### src/rtl/pipe_stage_skid.sv
// pipe_stage_skid: generic valid/ready stage register with a two-entry skid
// buffer for the LC-3b pipeline. in_ready is decoded from the state register
// alone, so no combinational ready path crosses the stage. Synchronous flush
// turns held entries into bubbles.
// Optional feature: define PIPE_STATS_EN to build a saturating back-pressure
// counter on stall_cnt; otherwise stall_cnt is tied to zero.
module pipe_stage_skid #(
  parameter int PAYLOAD_W = 16,
  parameter int STAT_W    = 16
) (
  input  logic                 clk,
  input  logic                 rst_n,
  input  logic                 in_valid,
  output logic                 in_ready,
  input  logic [PAYLOAD_W-1:0] in_data,
  output logic                 out_valid,
  input  logic                 out_ready,
  output logic [PAYLOAD_W-1:0] out_data,
  input  logic                 flush,
  output logic [1:0]           level,
  output logic [STAT_W-1:0]    stall_cnt
);

  // Encoding doubles as the occupancy count.
  typedef enum logic [1:0] {
    EMPTY = 2'd0,
    BUSY  = 2'd1,
    FULL  = 2'd2
  } state_t;

  state_t                 state_p1;
  state_t                 state_nxt;
  logic [PAYLOAD_W-1:0]   main_p1;
  logic [PAYLOAD_W-1:0]   skid_p1;
  logic                   in_fire;
  logic                   out_fire;
  logic                   load_main_in;
  logic                   load_main_skid;
  logic                   load_skid;

  assign in_ready  = (state_p1 != FULL);
  assign out_valid = (state_p1 != EMPTY);
  assign level     = state_p1;
  assign out_data  = main_p1;

  assign in_fire   = in_valid & in_ready;
  assign out_fire  = out_valid & out_ready;

  // Next-state and data-load decode; flush overrides everything and blocks
  // the capture of a payload offered in the same cycle.
  always_comb begin
    state_nxt      = state_p1;
    load_main_in   = 1'b0;
    load_main_skid = 1'b0;
    load_skid      = 1'b0;
    case (state_p1)
      EMPTY: begin
        if (in_fire) begin
          load_main_in = 1'b1;
          state_nxt    = BUSY;
        end
      end
      BUSY: begin
        if (in_fire && out_fire) begin
          load_main_in = 1'b1;
        end else if (in_fire) begin
          load_skid = 1'b1;
          state_nxt = FULL;
        end else if (out_fire) begin
          state_nxt = EMPTY;
        end
      end
      FULL: begin
        if (out_fire) begin
          load_main_skid = 1'b1;
          state_nxt      = BUSY;
        end
      end
      default: state_nxt = EMPTY;
    endcase
    if (flush) begin
      state_nxt      = EMPTY;
      load_main_in   = 1'b0;
      load_main_skid = 1'b0;
      load_skid      = 1'b0;
    end
  end

  // State register; reset drops all entries immediately.
  always_ff @(posedge clk or negedge rst_n) begin
    if (!rst_n) begin
      state_p1 <= EMPTY;
    end else begin
      state_p1 <= state_nxt;
    end
  end

  // Main and skid entries; out_data must read zero while in reset.
  always_ff @(posedge clk or negedge rst_n) begin
    if (!rst_n) begin
      main_p1 <= '0;
      skid_p1 <= '0;
    end else begin
      if (load_main_in) begin
        main_p1 <= in_data;
      end else if (load_main_skid) begin
        main_p1 <= skid_p1;
      end
      if (load_skid) begin
        skid_p1 <= in_data;
      end
    end
  end

`ifdef PIPE_STATS_EN
  logic [STAT_W-1:0] stall_p1;

  function automatic logic [STAT_W-1:0] sat_inc(input logic [STAT_W-1:0] v);
    return (&v) ? v : v + STAT_W'(1);
  endfunction

  // Count cycles where a valid payload is refused downstream; flush leaves it.
  always_ff @(posedge clk or negedge rst_n) begin
    if (!rst_n) begin
      stall_p1 <= '0;
    end else if (out_valid && !out_ready) begin
      stall_p1 <= sat_inc(stall_p1);
    end
  end

  assign stall_cnt = stall_p1;
`else
  assign stall_cnt = '0;
`endif

endmodule

### config.mk
export PLATFORM = ihp-sg13g2
export DESIGN_NAME = pipe_stage_skid
export DESIGN_NICKNAME = d
export VERILOG_FILES = /design/src/rtl/pipe_stage_skid.sv
export SDC_FILE = /design/constraint.sdc
export NUM_CORES = 1
export LEC_CHECK = 0
export BUFFER_PORTS_ARGS = -buffer_cell sg13g2_buf_2
export CAP_MARGIN = 15
export CELL_PAD_IN_SITES_DETAIL_PLACEMENT = 0
export CELL_PAD_IN_SITES_GLOBAL_PLACEMENT = 1
export CORE_MARGIN = 22
export CORE_UTILIZATION = 45
export CTS_CLUSTER_DIAMETER = 100
export DETAILED_ROUTE_END_ITERATION = 8
export GPL_ROUTABILITY_DRIVEN = 0
export PLACE_DENSITY = 0.94
export SYNTH_ARGS = -nofsm -noshare
export SYNTH_HDL_FRONTEND = slang
export SYNTH_SLANG_ARGS = --single-unit
### constraint.sdc
create_clock -name clk -period 3.7 [get_ports clk]
set_input_delay 1.11 -clock clk [delete_from_list [all_inputs] [get_ports clk]]
set_output_delay 1.11 -clock clk [all_outputs]
set_load 0.05 [all_outputs]
After elaboration in Yosys (flattened, before gate mapping)

Cells that the tools add are included.

Magnitude comparators: 0
Multiply operators: 0
$add $sub $neg: 0
Shift-type cells: 0
Bitwise operators: 2
Equality and inequality tests: 7
Divide/modulo/power cells: 0
Reduce and logical (&&, ||, !) cells: 5
Multiplexer cells: 19

Operator list:

| kind               | count |
|---|---|
| $mux 16            | 2 |
| $mux 2             | 6 |
| $mux 1             | 9 |
| $ne 3x3->1 const B | 3 |
| $pmux 2 s3         | 1 |
| $ne 4x4->1 const B | 1 |
| $reduce_and 4->1   | 1 |
| $reduce_bool 2->1  | 2 |
| $and 1x1->1        | 2 |
| $eq 2x1->1 const B | 1 |
| $eq 2x2->1 const B | 1 |
| $logic_not 2->1    | 1 |
| $ne 2x2->1 const B | 1 |
| $pmux 1 s2         | 1 |
| $logic_and 1x1->1  | 1 |

Memories: 0
Latch bits: 0
RAM bits: 0
ROM bits: 0
Bits in registers: 34
Logic and storage cells: 36
Bits of input ports: 21

Logic depth before layout (Yosys ltp)

Gate-level depths: netlist (run 1).

Depth in word-level cells: 7
Depth in mapped cells: 6
Gate-level depth less buffers: 4

Worst setup path after synthesis (run 1)

Ideal clock, no wire load.

Path kind: in2reg
Start: in out_ready
End: reg skid_p1[0]
Stages on the path: 4
Library setup time: 0.122 ns
Required time: 3.578 ns
Arrival: 1.872 ns
Slack: 1.706 ns
Cells stage by stage: nand2b_2 > nor4_2 > buf_8 > mux2_1

Word-level cells in the longest chain between the ends: 5

Ends and longest elaborated chain:

| element                | RTL line | source |
|---|---|---|
| start: declaration     | 17       | `input logic out_ready,` |
| $and 1x1->1            | 47       | `assign out_fire = out_valid & out_ready;` |
| $logic_and 1x1->1      | 64       | `if (in_fire && out_fire) begin` |
| $mux 1                 | 64       |  |
| $mux 1                 | 56       | `case (state_p1)` |
| $mux 1                 | 81       | `if (flush) begin` |
| end signal: assignment | 110      | `skid_p1 <= in_data;` |
| end: declaration       | 34       | `logic [PAYLOAD_W-1:0] skid_p1;` |

Every way passes these cells.
A chain may end at the register's enable or synchronous reset.

Final worst setup path (run 1)

Start: in in_valid
End: reg main_p1[13], in the netlist out_data[13]

Word-level cells in the longest chain between the ends: 6
Elaborated cells on any way between the ends: 8
Those cells by class: mux (5); bitwise (1); reduce/logical (2)

Ends and longest elaborated chain:

| element                                      | RTL line | source |
|---|---|---|
| start: declaration                           | 13       | `input logic in_valid,` |
| $and 1x1->1 (*)                              | 46       | `assign in_fire = in_valid & in_ready;` |
| $logic_and 1x1->1                            | 64       |  |
| $mux 1                                       | 64       |  |
| $pmux 1 s2 (*)                               | 56       |  |
| $mux 1 (*)                                   | 81       |  |
| $mux 16 or $reduce_bool 2->1 (tied branches) | --       |  |
| end signal: assignment                       | 105      | `main_p1 <= in_data;` |
| end signal: assignment                       | 107      | `main_p1 <= skid_p1;` |
| end: declaration                             | 33       | `logic [PAYLOAD_W-1:0] main_p1;` |

Mark *: on every way between the ends. The rest lies on a longest branch, timed or not.

==> impl_metrics.env, run 1 <==
export IMPL_drt_pass1_iter_count=2
export IMPL_period_needed_ns=2.16
export IMPL_timing_hold_violations_final=0
export IMPL_timing_setup_tns_ns=0
export IMPL_worst_setup_path_end_kind="register"
export IMPL_filler_cell_count=344
export IMPL_dr_total_vias=988
export IMPL_flow_area_growth_from_synthesis_pct=18.2
export IMPL_crit_path_max_fanout=7
export IMPL_yosys_top_cells_area="sg13g2_dfrbpq_1 57%, sg13g2_mux2_1 26%, sg13g2_mux2_2 4.8%"
export IMPL_outcome="complete, no violations"
export IMPL_cp_slowest_cell="sg13g2_buf_1"
export IMPL_clock_latency_ns=0.22
export IMPL_routed_wl_metal3_um=2290
export IMPL_yosys_cell_count_top_type="sg13g2_mux2_1"
export IMPL_worstPathRequired_ns=3.80
export IMPL_post_dr_wirelength_cell_um=29.6
export IMPL_first_global_vias=1141
export IMPL_ant_nets=0
export IMPL_drc=0
export IMPL_worst_path_dominant_cell_family="buffers and inverters"
export IMPL_drtIter0Drc=19
export IMPL_most_frequent_cells_after_synthesis="42 x sg13g2_mux2_1, 34 x sg13g2_dfrbpq_1, 16 x sg13g2_buf_1"
export IMPL_startpoint_type="primary input"
export IMPL_htree_num_levels=3
export IMPL_metal2Wirelength_um=3070
export IMPL_arrival_ns=2.26
export IMPL_numCtsBuffers=9
export IMPL_die_h_um=125
export IMPL_fp_dieW_um=125
export IMPL_route_final_wire_length_um=5380
export IMPL_metal4RoutedLength_um=21
export IMPL_maxCapViolCount=0
export IMPL_cell_by_cell_listing_of_the_critical_path="buf_2 > nor2b_2 > and2_1 > buf_1 > buf_1 > mux2_1 > mux2_1"
export IMPL_fin_total_pwr_mw=1.14
export IMPL_path_clk_slew_ns=0.04
export IMPL_post_cts_setup_buffers=0
export IMPL_crit_path_buf_inv_count=3
export IMPL_power_leakage_nw=204
export IMPL_r2r_start="level[1]"
export IMPL_timing_critical_path_from="in_valid"
export IMPL_postSynthCellCount=122
export IMPL_slew_viol_final=0
export IMPL_global_route_usage_total_pct=4.87
export IMPL_critical_path_max_stage_delay_ns=0.24
export IMPL_leading_area_contributor_after_synthesis="sg13g2_dfrbpq_1"
export IMPL_worst_clock_skew_ns=0.00295
export IMPL_layout_nets=199
export IMPL_grt_setup_unrepaired="false"
export IMPL_postSynthAreaPerCell_um2=24.1
export IMPL_synthDominantCellAreaShare_pct=56.7
export IMPL_seq_area_frac_synth_pct=56.7
export IMPL_initial_core_util_pct=45.9
export IMPL_dp_hpwl_um=4380
export IMPL_ctsLongestPathBuffers=2
export IMPL_holdCritStartpoint="out_data[7]"
export IMPL_share_of_cells_above_drive_strength_1_pct=33.5
export IMPL_yosys_warnings=1
export IMPL_cts_hold_fix_buffers=0
export IMPL_max_freq_mhz=463
export IMPL_top_level_ports=57
export IMPL_grt_overflow_total=0
export IMPL_antenna_violations_before_repair=0
export IMPL_clkSinkCount=34
export IMPL_drt_vias_per_instance=5.43
export IMPL_cts_resized=0
export IMPL_finalSetupViolCount=0
export IMPL_cts_root_buf="sg13g2_buf_4"
export IMPL_period_share_pct=58.4
export IMPL_pin_count_of_the_biggest_net_entering_global_routing=9
export IMPL_grt_pass1_wl_um=8010
export IMPL_power_dens_cells_mw_per_mm2=329
export IMPL_post_synth_num_cell_types=22
export IMPL_cts_tree="done"
export IMPL_post_syn_area_mm2=0.00294
export IMPL_yosys_most_used_dff="sg13g2_dfrbpq_1"
export IMPL_insertedDiodeCount=0
export IMPL_peakVddDrop_mv=1.72
export IMPL_fanout_violations=0
export IMPL_timing_max_slew_rel_slack_pct=90.9
export IMPL_n_tap_cell=0
export IMPL_design_core_area_mm2=0.00640
export IMPL_critical_setup_path_kind="primary input to register"
export IMPL_worst_hold_path_type="register to register"
export IMPL_port_buffer_count=40
export IMPL_die_area_mm2=0.0156
export IMPL_ys_seq_elements=34
export IMPL_placementRows=21
export IMPL_max_slew_worst_pin_slew_ns=0.229
cells in the final DEF (no fill, tap or decap):
master,Yosys,layout
sg13g2_a21oi_1,1,1
sg13g2_a22oi_1,1,1
sg13g2_and2_1,1,1
sg13g2_buf_1,16,10
sg13g2_buf_2,2,40
sg13g2_buf_4,1,9
sg13g2_dfrbpq_1,34,34
sg13g2_inv_1,1,7
sg13g2_inv_4,1,1
sg13g2_mux2_1,42,42
sg13g2_mux2_2,7,7
sg13g2_nand2b_2,1,1
sg13g2_nand3b_1,1,1
sg13g2_nor2_2,1,1
sg13g2_nor2b_1,4,4
sg13g2_nor2b_2,1,1
sg13g2_nor3_1,1,1
sg13g2_nor4_2,1,1
sg13g2_o21ai_1,2,2
sg13g2_or2_1,1,1
sg13g2_tielo,1,16
cell type report:
| class | instances | area, µm² | area share, % |
|---|---|---|---|
| clock buffer | 9 | 131 | 3.76 |
| tie | 16 | 116 | 3.34 |
| clock inverter | 6 | 32.7 | 0.940 |
| inverter | 2 | 16.3 | 0.470 |
| timing repair buffer | 50 | 435 | 12.5 |
| sequential | 34 | 1670 | 48.0 |
| multi-input combinational | 65 | 1080 | 31.0 |
layer usage:
| layer | GRT usage, % | part of all wire [%] | vias to the layer above |
|---|---|---|---|
| Metal1 | - | - | 537 |
| Metal2 | 12.7 | 57 | 447 |
| Metal3 | 7.44 | 43 | 4 |
| Metal4 | 0 | 0.39 | 0 |
| Metal5 | 0 | 0 | - |
stage by stage:
step	instance area [µm²]	util, %	instances	hold WS (ns)	worst slack (ns)
floorplan	3050	-	137	0.299	1.71
global placement	3310	51.7	167	0.308	1.38
detailed placement	3310	51.7	167	0.310	1.32
CTS	3470	54.3	182	0.324	1.55
global route	3470	54.3	182	0.333	1.48
finish	3470	54.3	182	0.320	1.54
path summary, 6_finish.rpt:
check                          endpoint  slack (ns)  depth (start not counted)
setup / recovery           out_data[13]        1.54                          7
max in group asynchronous    skid_p1[3]        2.26                          2
min in group asynchronous    skid_p1[0]        1.14                          1
hold / removal              out_data[7]        0.32                          1
setup reg to reg           out_data[13]        2.28                          6
hold reg to reg             out_data[7]        0.32                          1
cells by family (layout without fill, tap and decap cells):
kind of cell,count (synthesis),in the layout,share of synthesized area (%)
AOI/OAI and AO/OA,4,4,1.30
buffers and inverters,22,67,6.42
other,1,16,0.247
DFF,34,34,56.7
muxes,49,49,30.7
and+or+nand+nor,12,12,4.63
report_power, final:
| group | switching, mW | internal (mW) |
|---|---|---|
| clock network | 0.0861 | 0.0938 |
| registers | 0.0338 | 0.639 |
| logic | 0.171 | 0.119 |
| total | 0.291 | 0.852 |
flip-flops by register name (all words and copies together) (netlist names):
register and flops:
skid_p1 16, level 2, out_data 16
No activity file was read; power rests on OpenSTA's default activity.
==> run 2: changes to the inputs <==
--- a/config.mk
+++ b/config.mk
@@ -10,11 +10,11 @@
 export CELL_PAD_IN_SITES_DETAIL_PLACEMENT = 0
 export CELL_PAD_IN_SITES_GLOBAL_PLACEMENT = 1
 export CORE_MARGIN = 22
-export CORE_UTILIZATION = 45
+export CORE_UTILIZATION = 42
 export CTS_CLUSTER_DIAMETER = 100
 export DETAILED_ROUTE_END_ITERATION = 8
 export GPL_ROUTABILITY_DRIVEN = 0
-export PLACE_DENSITY = 0.94
+export PLACE_DENSITY = 0.89
 export SYNTH_ARGS = -nofsm -noshare
 export SYNTH_HDL_FRONTEND = slang
 export SYNTH_SLANG_ARGS = --single-unit
==> constraint.sdc (replaced) <==
create_clock -name clk -period 2.2 [get_ports clk]
set_input_delay 0.66 -clock clk [delete_from_list [all_inputs] [get_ports clk]]
set_output_delay 0.66 -clock clk [all_outputs]
set_load 0.05 [all_outputs]
==> impl_metrics.env, run 2 (synthesized netlist as in run 1, its figures left out) <==
export IMPL_outcome="complete, no violations"
export IMPL_n_tap_cell=0
export IMPL_pin_count_of_the_biggest_net_entering_global_routing=9
export IMPL_reg2regPathDepth=5
export IMPL_die_h_um=128
export IMPL_most_common_layout_cells="42 x sg13g2_mux2_1, 41 x sg13g2_buf_2, 34 x sg13g2_dfrbpq_1"
export IMPL_insertedDiodeCount=0
export IMPL_seq_power_share_pct=59.0
export IMPL_finalSetupViolCount=0
export IMPL_period_needed_ns=1.57
export IMPL_grt_setup_unrepaired="false"
export IMPL_postLayoutCellArea_mm2=0.00350
export IMPL_post_dr_wirelength_cell_um=30.3
export IMPL_design_core_area_mm2=0.00663
export IMPL_r2r_start="level[0]"
export IMPL_fp_dieW_um=128
export IMPL_multiInputGateArea_mm2=0.00108
export IMPL_top_level_ports=57
export IMPL_postPlaceCellArea_mm2=0.00333
export IMPL_timing_critical_path_from="level[1]"
export IMPL_timing_hold_violations_final=0
export IMPL_power_leakage_nw=217
export IMPL_global_route_usage_total_pct=4.75
export IMPL_drtIter0Drc=46
export IMPL_worst_setup_path_end_kind="primary output"
export IMPL_worstPathRequired_ns=1.54
export IMPL_filler_cell_count=366
export IMPL_grt_overflow_total=0
export IMPL_cts_root_buf="sg13g2_buf_4"
export IMPL_drt_pass1_iter_count=4
export IMPL_layout_nets=200
export IMPL_switching_share_pct=25.4
export IMPL_share_of_cells_above_drive_strength_1_pct=34.4
export IMPL_drc=0
export IMPL_worst_clock_skew_ns=0.00219
export IMPL_power_combinational_fraction_pct=25.4
export IMPL_worst_hold_path_type="register to register"
export IMPL_timing_setup_tns_ns=0
export IMPL_numCtsBuffers=9
export IMPL_first_global_vias=1161
export IMPL_timing_max_slew_rel_slack_pct=88.7
export IMPL_max_freq_mhz=636
export IMPL_startpoint_type="register"
export IMPL_arrival_ns=0.91
export IMPL_period_share_pct=71.4
export IMPL_critical_setup_path_kind="register to primary output"
export IMPL_power_report_internal_total_mw=1.43
export IMPL_htree_num_levels=3
export IMPL_peakVddDrop_mv=2.54
export IMPL_cts_tree="done"
export IMPL_clock_latency_ns=0.22
export IMPL_fanout_violations=0
export IMPL_cp_endpoint="in_ready"
export IMPL_ctsLongestPathBuffers=2
export IMPL_antenna_violations_before_repair=0
export IMPL_drt_vias_per_instance=5.58
export IMPL_grt_pass1_wl_um=8010
export IMPL_ant_nets=0
export IMPL_port_buffer_count=40
export IMPL_max_slew_worst_pin_slew_ns=0.284
export IMPL_placementRows=21
export IMPL_die_area_mm2=0.0163
export IMPL_power_dens_cells_mw_per_mm2=550
export IMPL_cts_hold_fix_buffers=0
export IMPL_dr_total_vias=1022
export IMPL_rrSetupSlack_ns=0.96
export IMPL_r2r_end="skid_p1[8]"
export IMPL_post_cts_setup_buffers=0
export IMPL_clkSinkCount=34
export IMPL_p_switching_mw=0.489
export IMPL_flow_area_growth_from_synthesis_pct=19.1
export IMPL_dp_hpwl_um=4530
export IMPL_cts_resized=0
export IMPL_crit_path_max_fanout=7
export IMPL_mostFrequentLayoutCell="sg13g2_mux2_1"
export IMPL_sequential_cell_area_mm2=0.00167
export IMPL_maxCapViolCount=0
export IMPL_slew_viol_final=0
export IMPL_share_clk_of_total_power_pct=15.7
export IMPL_initial_core_util_pct=44.3
export IMPL_route_final_wire_length_um=5550
export IMPL_path_clk_slew_ns=0.04
-- run 2: cell count changes in the layout (fill, tap and decap cells not counted) --
cell / delta
sg13g2_buf_1: -1
sg13g2_buf_8: +1
sg13g2_buf_2: +1
-- run 2: power by group through the flow --
stage	Sequential (mW)	Combinational, mW	Clock, mW
detailed placement	1.15	0.492	0
finish	1.13	0.487	0.301
floorplan	1.29	0.204	0
global route	1.15	0.514	0.334
global placement	1.14	0.485	0
CTS	1.14	0.495	0.311
-- run 2: through the flow --
stage | utilization (%) | hold WS [ns] | cells | setup WS [ns] | power, mW
after floorplan | - | 0.299 | 137 | 0.656 | 1.49
after global placement | 50.3 | 0.308 | 168 | 0.479 | 1.63
after detailed placement | 50.3 | 0.309 | 168 | 0.440 | 1.64
after CTS | 52.8 | 0.321 | 183 | 0.622 | 1.94
after global routing | 52.8 | 0.330 | 183 | 0.554 | 2.00
final | 52.8 | 0.318 | 183 | 0.628 | 1.92
-- run 2: per-layer routing --
metal,global-route usage [%],part of all wire [%],routed length (µm)
Metal2,11.5,55,3040
Metal3,7.90,45,2480
Metal4,0,0.50,28
Metal5,0,0,0
-- run 2: worst min path at each step --
stage / start / endpoint / slack [ns] / depth (start not counted)
after global placement: out_data[5] / out_data[5] / 0.31 / 1
after floorplan: skid_p1[0] / skid_p1[0] / 0.30 / 1
after detailed placement: out_data[4] / out_data[4] / 0.31 / 1
after global routing: out_data[5] / out_data[5] / 0.33 / 1
final: skid_p1[15] / skid_p1[15] / 0.32 / 1
after CTS: out_data[4] / out_data[4] / 0.32 / 1
-- run 2: worst max-delay path: stages, from the launching register on --
cell             delay (ns)
sg13g2_dfrbpq_1        0.27
sg13g2_nor2b_1         0.22
sg13g2_inv_1           0.07
sg13g2_buf_2           0.14
-- run 2: final cells by class --
| cell class | count | share of cell area [%] |
|---|---|---|
| Multi-Input combinational cell | 65 | 30.8 |
| Tie cell | 16 | 3.32 |
| Clock buffer | 9 | 3.73 |
| Clock inverter | 6 | 0.934 |
| Sequential cell | 34 | 47.6 |
| Timing Repair Buffer | 51 | 13.2 |
| Inverter | 2 | 0.467 |
==> run 3: changes to the inputs <==
--- a/config.mk
+++ b/config.mk
@@ -10,11 +10,11 @@
 export CELL_PAD_IN_SITES_DETAIL_PLACEMENT = 0
 export CELL_PAD_IN_SITES_GLOBAL_PLACEMENT = 1
 export CORE_MARGIN = 22
-export CORE_UTILIZATION = 42
+export CORE_UTILIZATION = 38
 export CTS_CLUSTER_DIAMETER = 100
 export DETAILED_ROUTE_END_ITERATION = 8
 export GPL_ROUTABILITY_DRIVEN = 0
-export PLACE_DENSITY = 0.89
+export PLACE_DENSITY = 0.85
 export SYNTH_ARGS = -nofsm -noshare
 export SYNTH_HDL_FRONTEND = slang
 export SYNTH_SLANG_ARGS = --single-unit
==> constraint.sdc (replaced) <==
create_clock -name clk -period 1.3 [get_ports clk]
set_input_delay 0.39 -clock clk [delete_from_list [all_inputs] [get_ports clk]]
set_output_delay 0.39 -clock clk [all_outputs]
set_load 0.05 [all_outputs]
==> impl_metrics.env, run 3 (synthesized netlist as in run 1, its figures left out) <==
export IMPL_most_common_layout_cells="42 x sg13g2_mux2_1, 42 x sg13g2_buf_2, 33 x sg13g2_dfrbpq_1"
export IMPL_placementRows=23
export IMPL_initial_core_util_pct=38.5
export IMPL_global_route_usage_total_pct=4.52
export IMPL_timing_max_slew_rel_slack_pct=91.0
export IMPL_post_cts_setup_buffers=0
export IMPL_numCtsBuffers=9
export IMPL_slew_viol_final=0
export IMPL_port_buffer_count=40
export IMPL_ctsLongestPathBuffers=2
export IMPL_htree_num_levels=3
export IMPL_top_level_ports=57
export IMPL_drt_pass1_iter_count=4
export IMPL_fp_dieW_um=132
export IMPL_n_tap_cell=0
export IMPL_worst_clock_skew_ns=0.00318
export IMPL_drc=0
export IMPL_clkSinkCount=34
export IMPL_fanout_violations=0
export IMPL_pre_cts_slack_ns=0.000579
export IMPL_grt_overflow_total=0
export IMPL_holdCritStartpoint="out_data[1]"
export IMPL_arrival_ns=0.79
export IMPL_grt_pass1_wl_um=8300
export IMPL_outcome="complete, no violations"
export IMPL_pin_count_of_the_biggest_net_entering_global_routing=9
export IMPL_path_clk_slew_ns=0.04
export IMPL_design_core_area_mm2=0.00764
export IMPL_critical_setup_path_kind="register to primary output"
export IMPL_cts_root_buf="sg13g2_buf_4"
export IMPL_share_of_cells_above_drive_strength_1_pct=37.6
export IMPL_crit_path_max_fanout=7
export IMPL_post_dr_wirelength_cell_um=29.4
export IMPL_postPlaceCellArea_mm2=0.00341
export IMPL_r2r_start="level[0]"
export IMPL_peakVddDrop_mv=5.49
export IMPL_die_h_um=132
export IMPL_worstPathRequired_ns=0.91
export IMPL_utilization_pct=46.8
export IMPL_fin_total_pwr_mw=3.27
export IMPL_clock_latency_ns=0.22
export IMPL_dp_hpwl_um=4520
export IMPL_period_needed_ns=1.18
export IMPL_worst_hold_path_type="register to register"
export IMPL_startpoint_type="register"
export IMPL_dr_total_vias=1028
export IMPL_period_share_pct=90.8
export IMPL_max_freq_mhz=847
export IMPL_layout_nets=203
export IMPL_power_leakage_nw=274
export IMPL_first_global_vias=1196
export IMPL_die_area_mm2=0.0174
export IMPL_timing_hold_violations_final=0
export IMPL_antenna_violations_before_repair=0
export IMPL_power_dens_cells_mw_per_mm2=914
export IMPL_insertedDiodeCount=0
export IMPL_postLayoutCellArea_mm2=0.00357
export IMPL_flow_area_growth_from_synthesis_pct=21.7
export IMPL_timing_critical_path_from="level[1]"
export IMPL_ant_nets=0
export IMPL_drtIter0Drc=29
export IMPL_worst_setup_path_end_kind="primary output"
export IMPL_timing_setup_tns_ns=0
export IMPL_grt_setup_unrepaired="false"
export IMPL_drt_vias_per_instance=5.53
export IMPL_finalSetupViolCount=0
export IMPL_max_slew_worst_pin_slew_ns=0.226
export IMPL_filler_cell_count=452
export IMPL_maxCapViolCount=0
export IMPL_cts_tree="done"
export IMPL_route_final_wire_length_um=5470
export IMPL_setup_slack_ns=0.120
run 3: worst max-delay path, cell delays in order (launching register included):
cell	delay [ns]
sg13g2_dfrbpq_2	0.23
sg13g2_nor2b_2	0.15
sg13g2_inv_1	0.05
sg13g2_buf_2	0.14
run 3: power by group:
group          switching, mW  internal, mW
Combinational          0.485         0.355
Clock                  0.238         0.267
Sequential             0.104          1.82
Total                  0.827          2.44
run 3: metrics by stage:
| stage | std cells | hold slack [ns] |
|---|---|---|
| after floorplan | 137 | 0.299 |
| after global placement | 171 | 0.308 |
| after detailed placement | 171 | 0.310 |
| after CTS | 186 | 0.318 |
| after global routing | 186 | 0.322 |
| final | 186 | 0.318 |
run 3: final cells by class:
class                      instances  area (µm²)  area share, %
clock buffer                       9         131           3.65
clock inverter                     6        32.7          0.914
inverter                           2        16.3          0.457
multi-input combinational         65        1080           30.2
sequential                        34        1670           46.6
tie                               16         116           3.25
timing repair buffer              54         532           14.9
run 3: layer usage:
| layer | up-vias | routed length (µm) | track usage (%) |
|---|---|---|---|
| Metal1 | 546 | - | - |
| Metal2 | 480 | 2950 | 11.1 |
| Metal3 | 2 | 2520 | 7.37 |
| Metal4 | 0 | 3 | 0 |
| Metal5 | - | 0 | 0 |
run 3: final timing paths:
| check | end | slack (ns) | depth (start not counted) |
|---|---|---|---|
| worst max register to register | skid_p1[6] | 0.25 | 4 |
| min in group asynchronous | out_data[0] | 0.40 | 1 |
| worst min register to register | out_data[1] | 0.32 | 1 |
| worst max-delay path | in_ready | 0.12 | 3 |
| worst min-delay path | out_data[1] | 0.32 | 1 |
| max in group asynchronous | out_data[6] | 0.55 | 3 |
run 3: repair_timing:
action                                  in CTS  in global routing
resized for setup                            1                  1
endpoints found under the setup margin       1                  1
hold buffers                                 0                  0
gates cloned                                 0                  0
